--- src/rtl/decade_count_ctrl.sv ---
`default_nettype none
// ============================================================================
// Module   : decade_count_ctrl
// Brief    : Run/pause/stop controller around a cascade of BCD digit counters
//            with prescaled tick, BCD preload and terminal-count detection.
// Revision : 1.0 - initial release
// ============================================================================
module decade_count_ctrl #(
    parameter int DIGITS   = 4,
    parameter int TICK_DIV = 1
) (
    input  logic                  clk,
    input  logic                  reset,
    input  logic                  start,
    input  logic                  pause,
    input  logic                  clear,
    input  logic                  load,
    input  logic [4*DIGITS-1:0]   load_bcd,
    input  logic [4*DIGITS-1:0]   target_bcd,
    input  logic                  auto_reload,
    output logic [4*DIGITS-1:0]   count_bcd,
    output logic [1:0]            state,
    output logic                  busy,
    output logic                  match,
    output logic                  wrap,
    output logic                  load_err
);

    localparam int          c_w        = 4 * DIGITS;
    localparam logic [15:0] c_tick_max = 16'(TICK_DIV - 1);

    typedef enum logic [1:0] {
        S_IDLE  = 2'b00,
        S_RUN   = 2'b01,
        S_PAUSE = 2'b10,
        S_DONE  = 2'b11
    } state_t;

    state_t         r_state, w_state;
    logic [c_w-1:0] r_count, w_count;
    logic [c_w-1:0] r_reload, w_reload;
    logic [15:0]    r_presc, w_presc;
    logic           r_match, w_match;
    logic           r_wrap, w_wrap;
    logic           r_load_err, w_load_err;

    logic [c_w-1:0] w_inc;
    logic           w_carry;
    logic [c_w-1:0] w_ld_clean;
    logic           w_ld_bad;

    // Ripple increment: each digit advances only while every lower digit was 9.
    always_comb begin
        w_inc   = r_count;
        w_carry = 1'b1;
        for (int i = 0; i < DIGITS; i++) begin
            if (w_carry) begin
                if (r_count[4*i +: 4] == 4'd9) begin
                    w_inc[4*i +: 4] = 4'd0;
                end else begin
                    w_inc[4*i +: 4] = r_count[4*i +: 4] + 4'd1;
                    w_carry         = 1'b0;
                end
            end
        end
    end

    always_comb begin
        w_ld_clean = load_bcd;
        w_ld_bad   = 1'b0;
        for (int i = 0; i < DIGITS; i++) begin
            if (load_bcd[4*i +: 4] > 4'd9) begin
                w_ld_clean[4*i +: 4] = 4'd0;
                w_ld_bad             = 1'b1;
            end
        end
    end

    // Only the highest-priority active command acts; any command pre-empts a tick.
    always_comb begin
        w_state    = r_state;
        w_count    = r_count;
        w_reload   = r_reload;
        w_presc    = r_presc;
        w_match    = 1'b0;
        w_wrap     = 1'b0;
        w_load_err = 1'b0;
        if (clear) begin
            w_count = '0;
            w_presc = '0;
            w_state = S_IDLE;
        end else if (load) begin
            w_count    = w_ld_clean;
            w_reload   = w_ld_clean;
            w_presc    = '0;
            w_load_err = w_ld_bad;
        end else if (pause) begin
            if (r_state == S_RUN) begin
                w_state = S_PAUSE;
            end
        end else if (start) begin
            if (r_state != S_RUN) begin
                w_state = S_RUN;
                w_presc = '0;
            end
        end else if (r_state == S_RUN) begin
            if (r_presc == c_tick_max) begin
                w_presc = '0;
                w_wrap  = w_carry;
                w_count = w_inc;
                if (w_inc == target_bcd) begin
                    w_match = 1'b1;
                    if (auto_reload) begin
                        w_count = r_reload;
                    end else begin
                        w_state = S_DONE;
                    end
                end
            end else begin
                w_presc = r_presc + 16'd1;
            end
        end
    end

    always_ff @(posedge clk) begin
        if (reset) begin
            r_state    <= S_IDLE;
            r_count    <= '0;
            r_reload   <= '0;
            r_presc    <= '0;
            r_match    <= 1'b0;
            r_wrap     <= 1'b0;
            r_load_err <= 1'b0;
        end else begin
            r_state    <= w_state;
            r_count    <= w_count;
            r_reload   <= w_reload;
            r_presc    <= w_presc;
            r_match    <= w_match;
            r_wrap     <= w_wrap;
            r_load_err <= w_load_err;
        end
    end

    assign count_bcd = r_count;
    assign state     = r_state;
    assign busy      = (r_state == S_RUN);
    assign match     = r_match;
    assign wrap      = r_wrap;
    assign load_err  = r_load_err;

endmodule
`default_nettype wire

--- config.mk ---
export PLATFORM = asap7
export DESIGN_NAME = decade_count_ctrl
export DESIGN_NICKNAME = d
export VERILOG_FILES = /design/src/rtl/decade_count_ctrl.sv
export SDC_FILE = /design/constraint.sdc
export NUM_CORES = 1
export LEC_CHECK = 0
export BUFFER_PORTS_ARGS = -buffer_cell BUFx2_ASAP7_75t_R
export CAP_MARGIN = 20
export CORE_AREA = 1 1 13.7 13.9
export CORNER = WC
export DETAILED_ROUTE_END_ITERATION = 10
export DIE_AREA = 0 0 14.7 14.9
export GPL_ROUTABILITY_DRIVEN = 1
export GPL_TIMING_DRIVEN = 0
export HOLD_SLACK_MARGIN = 2.0
export PLACE_DENSITY_LB_ADDON = 0.25
export SLEW_MARGIN = 0
export SYNTH_ARGS = -nofsm -noshare
export SYNTH_HDL_FRONTEND = slang
export SYNTH_SLANG_ARGS = --single-unit
--- constraint.sdc ---
# times in ps, capacitances in fF
create_clock -name clk -period 870 [get_ports clk]
set_input_delay 43.5 -clock clk [delete_from_list [all_inputs] [get_ports clk]]
set_output_delay 43.5 -clock clk [all_outputs]
set_load 1 [all_outputs]
==> results.sh, run 1 <==
export IMPL_status="completed"
export IMPL_synth_nets=568
export IMPL_clk_pin_slew_ps=45
export IMPL_grt_max_degree=16
export IMPL_routed_via_density=7.43
export IMPL_grt_pass1_vias=4555
export IMPL_cts_tree="built"
export IMPL_area_growth_pct=12.6
export IMPL_layout_commonest_cell="BUFx2"
export IMPL_hp_class="primary input to flop"
export IMPL_first_pass_iters=4
export IMPL_synth_flop_cell="DFFHQNx1"
export IMPL_cts_buffer_depth=2
export IMPL_power_density_nw_per_um2=1570
export IMPL_maxCapViolCount=0
export IMPL_dp_hpwl_um=1200
export IMPL_max_freq_mhz=1490
export IMPL_diodes=0
export IMPL_worstSetupEndpointType="flop"
export IMPL_cts_setup_buffers=0
export IMPL_synthCells=529
export IMPL_die_x_um=14.7
export IMPL_overflow=0
export IMPL_cts_buffers=5
export IMPL_hold_viol=0
export IMPL_final_cell_mix="BUFx2, INVx1, DFFHQNx1"
export IMPL_drc=0
export IMPL_fin_setup_tns_ps=0
export IMPL_report_final_slew_viol_count=0
export IMPL_synth_seq_cells=53
export IMPL_synth_area_um2=63.2
export IMPL_peakVddDrop_mv=0.653
export IMPL_synth_top_area_share_pct=24.4
export IMPL_cts_sinks=53
export IMPL_synthTopCellsByArea="DFFHQNx1, AND3x1, AO211x2"
export IMPL_critical_path_class="flop to flop"
export IMPL_die_y_um=14.9
export IMPL_finalClockSkew_ps=5.56
export IMPL_cp_max_fo=10
export IMPL_postRouteAntennaNets=0
export IMPL_slew_headroom_pct=69.4
export IMPL_crit_path_start_kind="flop"
export IMPL_initial_core_util_pct=39.4
export IMPL_cts_resized=0
export IMPL_final_layout_size_suffix_gt1_share_pct=45.5
export IMPL_setup_viol_count_final=0
export IMPL_io_pins=61
export IMPL_fin_nets=636
export IMPL_wl_um=1490
export IMPL_synth_xor_area_share_pct=3.87
export IMPL_min_period_ps=669
export IMPL_synth_warnings=1
export IMPL_grtUsageTotal_pct=8.21
export IMPL_synth_avg_cell_area_um2=0.120
export IMPL_drtIter0Drc=98
export IMPL_wl_per_cell_um=2.16
export IMPL_cp_data_arrival_time_ps=738
export IMPL_tightest_slew_ps=98.0
export IMPL_design_core_area_um2=160
export IMPL_power_total_w=0.000112
export IMPL_power_leakage_nw=967
export IMPL_clock_latency_ps=88
export IMPL_synth_fa_ha_area_share_pct=0
export IMPL_grt_pass1_wl_um=2320
export IMPL_cts_root_buf="BUFx4"
export IMPL_portBuffers=59
export IMPL_cp_data_required_time_ps=938
export IMPL_synth_cell_types=45
export IMPL_die_area_um2=219
export IMPL_ys_seq_area_share_pct=24.4
export IMPL_rsz0062_at_grt="false"
export IMPL_gp_congestion=0.585
export IMPL_rows=47
export IMPL_async_flop_share_pct=0
export IMPL_synth_comb_area_leader="simple AND/OR/NAND/NOR gates"
export IMPL_num_vias=5145
export IMPL_htreeDepth=2
export IMPL_finalCritPeriodShare_pct=76.9
export IMPL_yosysTopAreaCell="DFFHQNx1"
export IMPL_synth_compound_area_share_pct=27.3
export IMPL_synthSimpleGateAreaFrac_pct=32.6
==> layer usage <==
metal | GRT usage (%) | vias up | wire length (um)
M4 | 1.98 | 34 | 125
M2 | 21.2 | 2772 | 656
M5 | 2.01 | 0 | 39
M7 | 0 | - | 0
M6 | 0 | 0 | 0
M3 | 14.9 | 305 | 671
M1 | - | 2034 | -
==> synthesized netlist by cell type, types with 10 or more instances <==
master    number
AND3x1        48
INVx1         53
AND4x1        25
AO211x2       16
OA21x2        33
AND4x2        10
NOR2x1        32
XNOR2x2       11
DFFHQNx1      53
AO21x1        29
AO32x1        17
BUFx2         29
NAND2x1       11
OR3x1         17
OR2x2         10
AND2x2        30
OA211x2       22
==> where the power goes <==
part           switching (W)  internal [W]   total, W  leakage (nW)
combinational      0.0000114     0.0000112  0.0000235           818
clock              0.0000183     0.0000111  0.0000294          12.1
sequential       0.000000753     0.0000580  0.0000589           137
==> what timing repair did <==
action,4_1_cts,5_1_grt
hold buffers,2,0
setup endpoints to repair,0,0
endpoints found under the hold margin,2,0
==> through the flow <==
step / utilization (%) / hold WS [ps] / cells / instance area (um^2) / setup WS, ps
2_1_floorplan: - / 53.7 / 529 / 63.2 / 254
3_3_place_gp: 43.8 / 85.3 / 682 / 70.3 / 210
3_5_place_dp: 43.8 / 84.7 / 682 / 70.3 / 207
4_1_cts: 44.4 / 5.28 / 692 / 71.2 / 204
5_1_grt: 44.4 / 4.37 / 692 / 71.2 / 185
6_report: 44.4 / 7.51 / 692 / 71.2 / 201
==> state kept, by name (all words and copies together), names as in the netlist <==
name / count
count_bcd: 16
r_presc: 16
r_reload: 16
state: 2
load_err: 1
match: 1
wrap: 1
==> final timing paths <==
check | cells after the start | slack (ps) | endpoint | from
worst max-delay path | 10 | 201 | count_bcd[9] | count_bcd[3]
worst min register to register | 2 | 99 | state[0] | state[0]
worst min-delay path | 4 | 8 | load_err | reset
worst max register to register | 10 | 201 | count_bcd[9] | count_bcd[3]
==> critical path, cell delays in order (launching register included) <==
cell	delay (ps)
DFFHQNx1	114
INVx2	43
AND4x1	50
BUFx2	46
XNOR2x2	68
AOI22x1	22
AND5x1	66
AND5x2	89
BUFx3	56
AND4x1	54
AO211x2	38
==> area by class of cell <==
class,instances,area [um^2]
Timing Repair Buffer,61,4.45
Inverter,62,3.00
Fill cell,826,89.1
Clock inverter,1,0.0729
Clock buffer,7,0.700
Buffer,48,4.45
Tap cell,94,2.74
Multi-Input combinational cell,366,40.3
Sequential cell,53,15.5
==> cells by family (layout without fill, tap and decap cells) <==
| family | Yosys count | after routing |
|---|---|---|
| simple gates | 212 | 212 |
| compound gates | 139 | 139 |
| buf+inv | 110 | 179 |
| flops | 53 | 53 |
| xor+xnor | 15 | 15 |
No activity file was read; power rests on OpenSTA's default activity.
==> inputs of run 2 (changes only) <==
==> constraint.sdc (replaced) <==
# times in ps, capacitances in fF
create_clock -name clk -period 580 [get_ports clk]
set_input_delay 29 -clock clk [delete_from_list [all_inputs] [get_ports clk]]
set_output_delay 29 -clock clk [all_outputs]
set_load 1 [all_outputs]
==> results.sh, run 2 (same netlist as run 1, synthesis figures left out) <==
export IMPL_wl_m4_um=150
export IMPL_rsz0062_at_grt="true"
export IMPL_dp_hpwl_um=1200
export IMPL_peakVddDrop_mv=1.32
export IMPL_cts_buffer_depth=2
export IMPL_first_pass_iters=4
export IMPL_layout_setup_ws_ps=-59.3
export IMPL_diodes=0
export IMPL_max_freq_mhz=1560
export IMPL_initial_core_util_pct=39.4
export IMPL_report_final_slew_viol_count=0
export IMPL_drc=0
export IMPL_fin_setup_tns_ps=-918
export IMPL_io_pins=61
export IMPL_overflow=0
export IMPL_slew_headroom_pct=68.6
export IMPL_routed_via_density=7.31
export IMPL_maxCapViolCount=0
export IMPL_clock_latency_ps=87
export IMPL_grt_max_degree=16
export IMPL_hold_viol=0
export IMPL_num_vias=5397
export IMPL_holdWs_ps=5.95
export IMPL_postRouteAntennaNets=0
export IMPL_setup_viol_count_final=17
export IMPL_finalClockSkew_ps=5.39
export IMPL_grt_pass1_wl_um=2450
export IMPL_cts_sinks=53
export IMPL_cts_buffers=5
export IMPL_cp_data_required_time_ps=649
export IMPL_min_period_ps=639
export IMPL_layout_commonest_cell="BUFx2"
export IMPL_area_growth_pct=19.7
export IMPL_htreeDepth=2
export IMPL_die_x_um=14.7
export IMPL_rows=47
export IMPL_grtUsageTotal_pct=8.68
export IMPL_worstSetupEndpointType="flop"
export IMPL_cp_max_fo=7
export IMPL_design_core_area_um2=160
export IMPL_m2Wirelength_um=657
export IMPL_final_layout_size_suffix_gt1_share_pct=49.5
export IMPL_maxUsedRoutingLayer="M5"
export IMPL_drtIter0Drc=120
export IMPL_hp_class="primary input to flop"
export IMPL_finalCritPeriodShare_pct=110
export IMPL_portBuffers=59
export IMPL_cts_root_buf="BUFx4"
export IMPL_die_y_um=14.9
export IMPL_die_area_um2=219
export IMPL_tightest_slew_ps=100
export IMPL_violations="negative setup slack"
export IMPL_gp_congestion=0.573
export IMPL_power_density_nw_per_um2=2380
export IMPL_power_leakage_nw=1090
export IMPL_fill_cells=819
export IMPL_wl_per_cell_um=2.13
export IMPL_wl_um=1570
export IMPL_wl_m3_um=719
export IMPL_cp_data_arrival_time_ps=708
export IMPL_fin_nets=682
export IMPL_clk_pin_slew_ps=44
export IMPL_final_cell_mix="BUFx2, INVx1, DFFHQNx1"
export IMPL_cts_tree="built"
export IMPL_crit_path_start_kind="flop"
export IMPL_status="finished, violations left"
export IMPL_grt_pass1_vias=4882
export IMPL_critical_path_class="flop to flop"
[run 2: cell types whose count changed in the layout (fill, tap and decap cells not counted)]
cell    delta
AO22x1     -1
AO22x2     +1
BUFx2     +32
BUFx24     +1
BUFx3      +5
BUFx4f     -2
BUFx6f    +11
INVx3      -1
[run 2: worst max-delay path, cell delays in order, from the launching register on]
cell and delay (ps):
DFFHQNx1 99, BUFx3 42, OR4x2 87, OR4x2 73
AO22x2 45, XNOR2x2 49, AND5x2 88, BUFx6f 44
AND4x1 52, AO211x2 36
[run 2: through the flow]
stage               area (um^2)  std cells  power [W]  setup WS [ps]  utilization (%)
global route               75.7        738   0.000186          -67.5             47.2
finish                     75.7        738   0.000180          -59.3             47.2
global placement           70.3        682   0.000126          -80.4             43.8
floorplan                  63.2        529   0.000117          -29.2                -
CTS                        75.1        732   0.000181          -51.1             46.8
detailed placement         70.3        682   0.000126          -84.2             43.8
[run 2: worst paths after layout]
kind	start	endpoint	slack, ps	cells after the start
setup / recovery	count_bcd[3]	count_bcd[9]	-59	9
hold / removal	target_bcd[15]	match	6	4
setup reg to reg	count_bcd[3]	count_bcd[9]	-59	9
hold reg to reg	state[0]	state[0]	101	2
[run 2: timing repair]
item,CTS,global route
gates cloned,2,0
setup buffers,35,4
setup endpoints to repair,18,18
endpoints found under the hold margin,5,2
hold buffers,6,2
pin swaps,36,8
resized for setup,14,3
[run 2: final cells by class]
| cell class | instances | area, um^2 | share of cell area (%) |
|---|---|---|---|
| flip-flops and latches | 53 | 15.5 | 20.4 |
| well taps | 94 | 2.74 | 3.62 |
| plain buffers | 47 | 4.55 | 6.01 |
| repair buffers | 108 | 8.53 | 11.3 |
| inverters | 62 | 3.00 | 3.97 |
| multi-input cells | 366 | 40.4 | 53.3 |
| clock buffers | 8 | 1.09 | 1.44 |
[run 2: report_power, final]
group	internal, W	total, W	switching [W]
logic	0.0000181	0.0000368	0.0000178
registers	0.0000870	0.0000881	0.000000991
clock network	0.0000284	0.0000552	0.0000268
[run 2: metal layers]
| layer | vias to the layer above | track usage, % |
|---|---|---|
| M5 | 0 | 2.36 |
| M1 | 2126 | - |
| M6 | 0 | 0 |
| M3 | 352 | 16.1 |
| M2 | 2881 | 21.8 |
| M7 | - | 0 |
| M4 | 38 | 2.17 |
==> inputs of run 3 (changes only) <==
--- a/config.mk
+++ b/config.mk
@@ -7,6 +7,8 @@
 export LEC_CHECK = 0
 export BUFFER_PORTS_ARGS = -buffer_cell BUFx2_ASAP7_75t_R
 export CAP_MARGIN = 20
+export CELL_PAD_IN_SITES_DETAIL_PLACEMENT = 1
+export CELL_PAD_IN_SITES_GLOBAL_PLACEMENT = 1
 export CORE_AREA = 1 1 13.7 13.9
 export CORNER = WC
 export DETAILED_ROUTE_END_ITERATION = 10
==> results.sh, run 3 (same netlist as run 1, synthesis figures left out) <==
export IMPL_status="finished, violations left"
export IMPL_violations="negative setup slack"
export IMPL_cp_depth=9
export IMPL_cts_tree="built"
export IMPL_fin_nets=689
export IMPL_area_growth_pct=21.2
export IMPL_dp_hpwl_um=1300
export IMPL_worstHoldStart="start"
export IMPL_critPathTopFamily="simple AND/OR/NAND/NOR gates"
export IMPL_ff2ff_setup_slack_ps=-54
export IMPL_design_core_area_um2=160
export IMPL_finalCritPeriodShare_pct=109
export IMPL_holdWs_ps=7.01
export IMPL_stdcell_count=745
export IMPL_die_y_um=14.9
export IMPL_final_layout_size_suffix_gt1_share_pct=50.2
export IMPL_cts_buffers=5
export IMPL_drc=0
export IMPL_power_density_nw_per_um2=2500
export IMPL_hp_class="primary input to flop"
export IMPL_rows=47
export IMPL_hold_path_cell_count=4
export IMPL_wl_per_cell_um=2.23
export IMPL_power_leakage_nw=1110
export IMPL_reg2reg_depth=9
export IMPL_layout_setup_ws_ps=-54.5
export IMPL_finalClockSkew_ps=8.14
export IMPL_slew_headroom_pct=68.9
export IMPL_cts_buffer_depth=2
export IMPL_grt_max_degree=17
export IMPL_io_pins=61
export IMPL_diodes=0
export IMPL_num_vias=5411
export IMPL_worstSetupEndpointType="flop"
export IMPL_maxCapViolCount=0
export IMPL_gp_congestion=0.602
export IMPL_design_area_um2=76.7
export IMPL_regArea_um2=15.5
export IMPL_crit_path_start_kind="flop"
export IMPL_dpl_cell_area_um2=70.3
export IMPL_timing_rr_start="count_bcd[0]"
export IMPL_routed_via_density=7.26
export IMPL_initial_core_util_pct=39.4
export IMPL_die_area_um2=219
export IMPL_clock_latency_ps=90
export IMPL_report_final_slew_viol_count=0
export IMPL_clk_pin_slew_ps=49
export IMPL_multi_input_area_um2=40.5
export IMPL_r2r_end="count_bcd[11]"
export IMPL_first_pass_iters=3
export IMPL_cp_max_fo=6
export IMPL_overflow=0
export IMPL_setup_viol_count_final=17
export IMPL_hold_viol=0
export IMPL_cpMostUsedCell="OR5x1"
export IMPL_max_freq_mhz=1580
export IMPL_layout_commonest_cell="BUFx2"
export IMPL_min_to="state[0]"
export IMPL_portBuffers=59
export IMPL_cp_data_arrival_time_ps=703
export IMPL_rsz0062_at_grt="true"
export IMPL_fill_cells=1132
export IMPL_cts_root_buf="BUFx4"
export IMPL_slowest_stage="DFFHQNx1"
export IMPL_grt_pass1_wl_um=2570
export IMPL_grt_pass1_vias=5189
export IMPL_htreeDepth=2
export IMPL_final_cell_mix="BUFx2, INVx1, DFFHQNx1"
export IMPL_dp_cells=682
export IMPL_cts_sinks=53
export IMPL_grtUsageTotal_pct=9.01
export IMPL_cp_data_required_time_ps=648
export IMPL_peakVddDrop_mv=1.19
export IMPL_critical_path_class="flop to flop"
export IMPL_wl_um=1660
export IMPL_min_period_ps=634
export IMPL_worst_path_buf_inv=2
export IMPL_die_x_um=14.7
export IMPL_crit_chain="BUFx3 -> OR5x1 -> OR5x1 -> NAND2x1 -> OA211x2 -> AND5x2 -> BUFx6f -> AND4x1 -> AO211x2"
export IMPL_tightest_slew_ps=99.4
export IMPL_critPathMaxStageDelay_ps=100
export IMPL_postRouteAntennaNets=0
export IMPL_drtIter0Drc=79
run 3: cell count changes in the layout (fill, tap and decap cells not counted), sizes merged:
| cell | before | now |
|---|---|---|
| BUF | 163 | 170 |
run 3: per-stage QoR:
step	setup TNS, ps	setup WS, ps	total power (W)	util [%]
floorplan	-322	-29.2	0.000117	-
global placement	-1119	-76.2	0.000126	43.8
detailed placement	-1173	-80.1	0.000127	43.8
CTS	-821	-51.8	0.000192	46.7
global route	-1046	-63.1	0.000197	47.8
finish	-864	-54.5	0.000192	47.8
run 3: worst max-delay path by stage:
stage	startpoint	endpoint	slack, ps
global route	count_bcd[0]	count_bcd[11]	-63
CTS	count_bcd[3]	count_bcd[5]	-52
floorplan	count_bcd[6]	count_bcd[15]	-29
finish	count_bcd[0]	count_bcd[11]	-54
global placement	count_bcd[3]	count_bcd[7]	-76
detailed placement	count_bcd[3]	count_bcd[5]	-80
run 3: power by group:
| part | switching [W] | leakage, nW | internal, W | total [W] |
|---|---|---|---|---|
| Sequential | 0.00000103 | 137 | 0.0000870 | 0.0000881 |
| Combinational | 0.0000179 | 946 | 0.0000184 | 0.0000373 |
| Clock | 0.0000291 | 26.6 | 0.0000371 | 0.0000662 |
run 3: cell type report:
cell class	count	share of cell area [%]
clock buffer	8	1.77
inverter	62	3.92
multi-input combinational	366	52.9
buffer	48	6.10
tap	94	3.58
timing repair buffer	114	11.6
sequential	53	20.2
run 3: what timing repair did:
action	4_1_cts	5_1_grt
pin swaps	41	18
cloned	1	2
resized for setup	11	14
endpoints found under the hold margin	11	1
setup endpoints to repair	18	18
setup buffers	28	14
hold buffers	8	2
run 3: layer usage:
layer	routed length, um	global-route usage (%)	vias up	share of wire [%]
M1	-	-	2140	-
M2	706	22.5	2941	43
M3	766	17.2	299	46
M4	154	2.35	31	9.3
M5	33	1.80	0	2.0
M6	0	0	0	0
M7	0	0	-	0
run 3: tightest hold or removal path: stages:
cell and delay, ps:
BUFx2 30, NAND2x1 22, OAI21x1 16, AND3x1 25
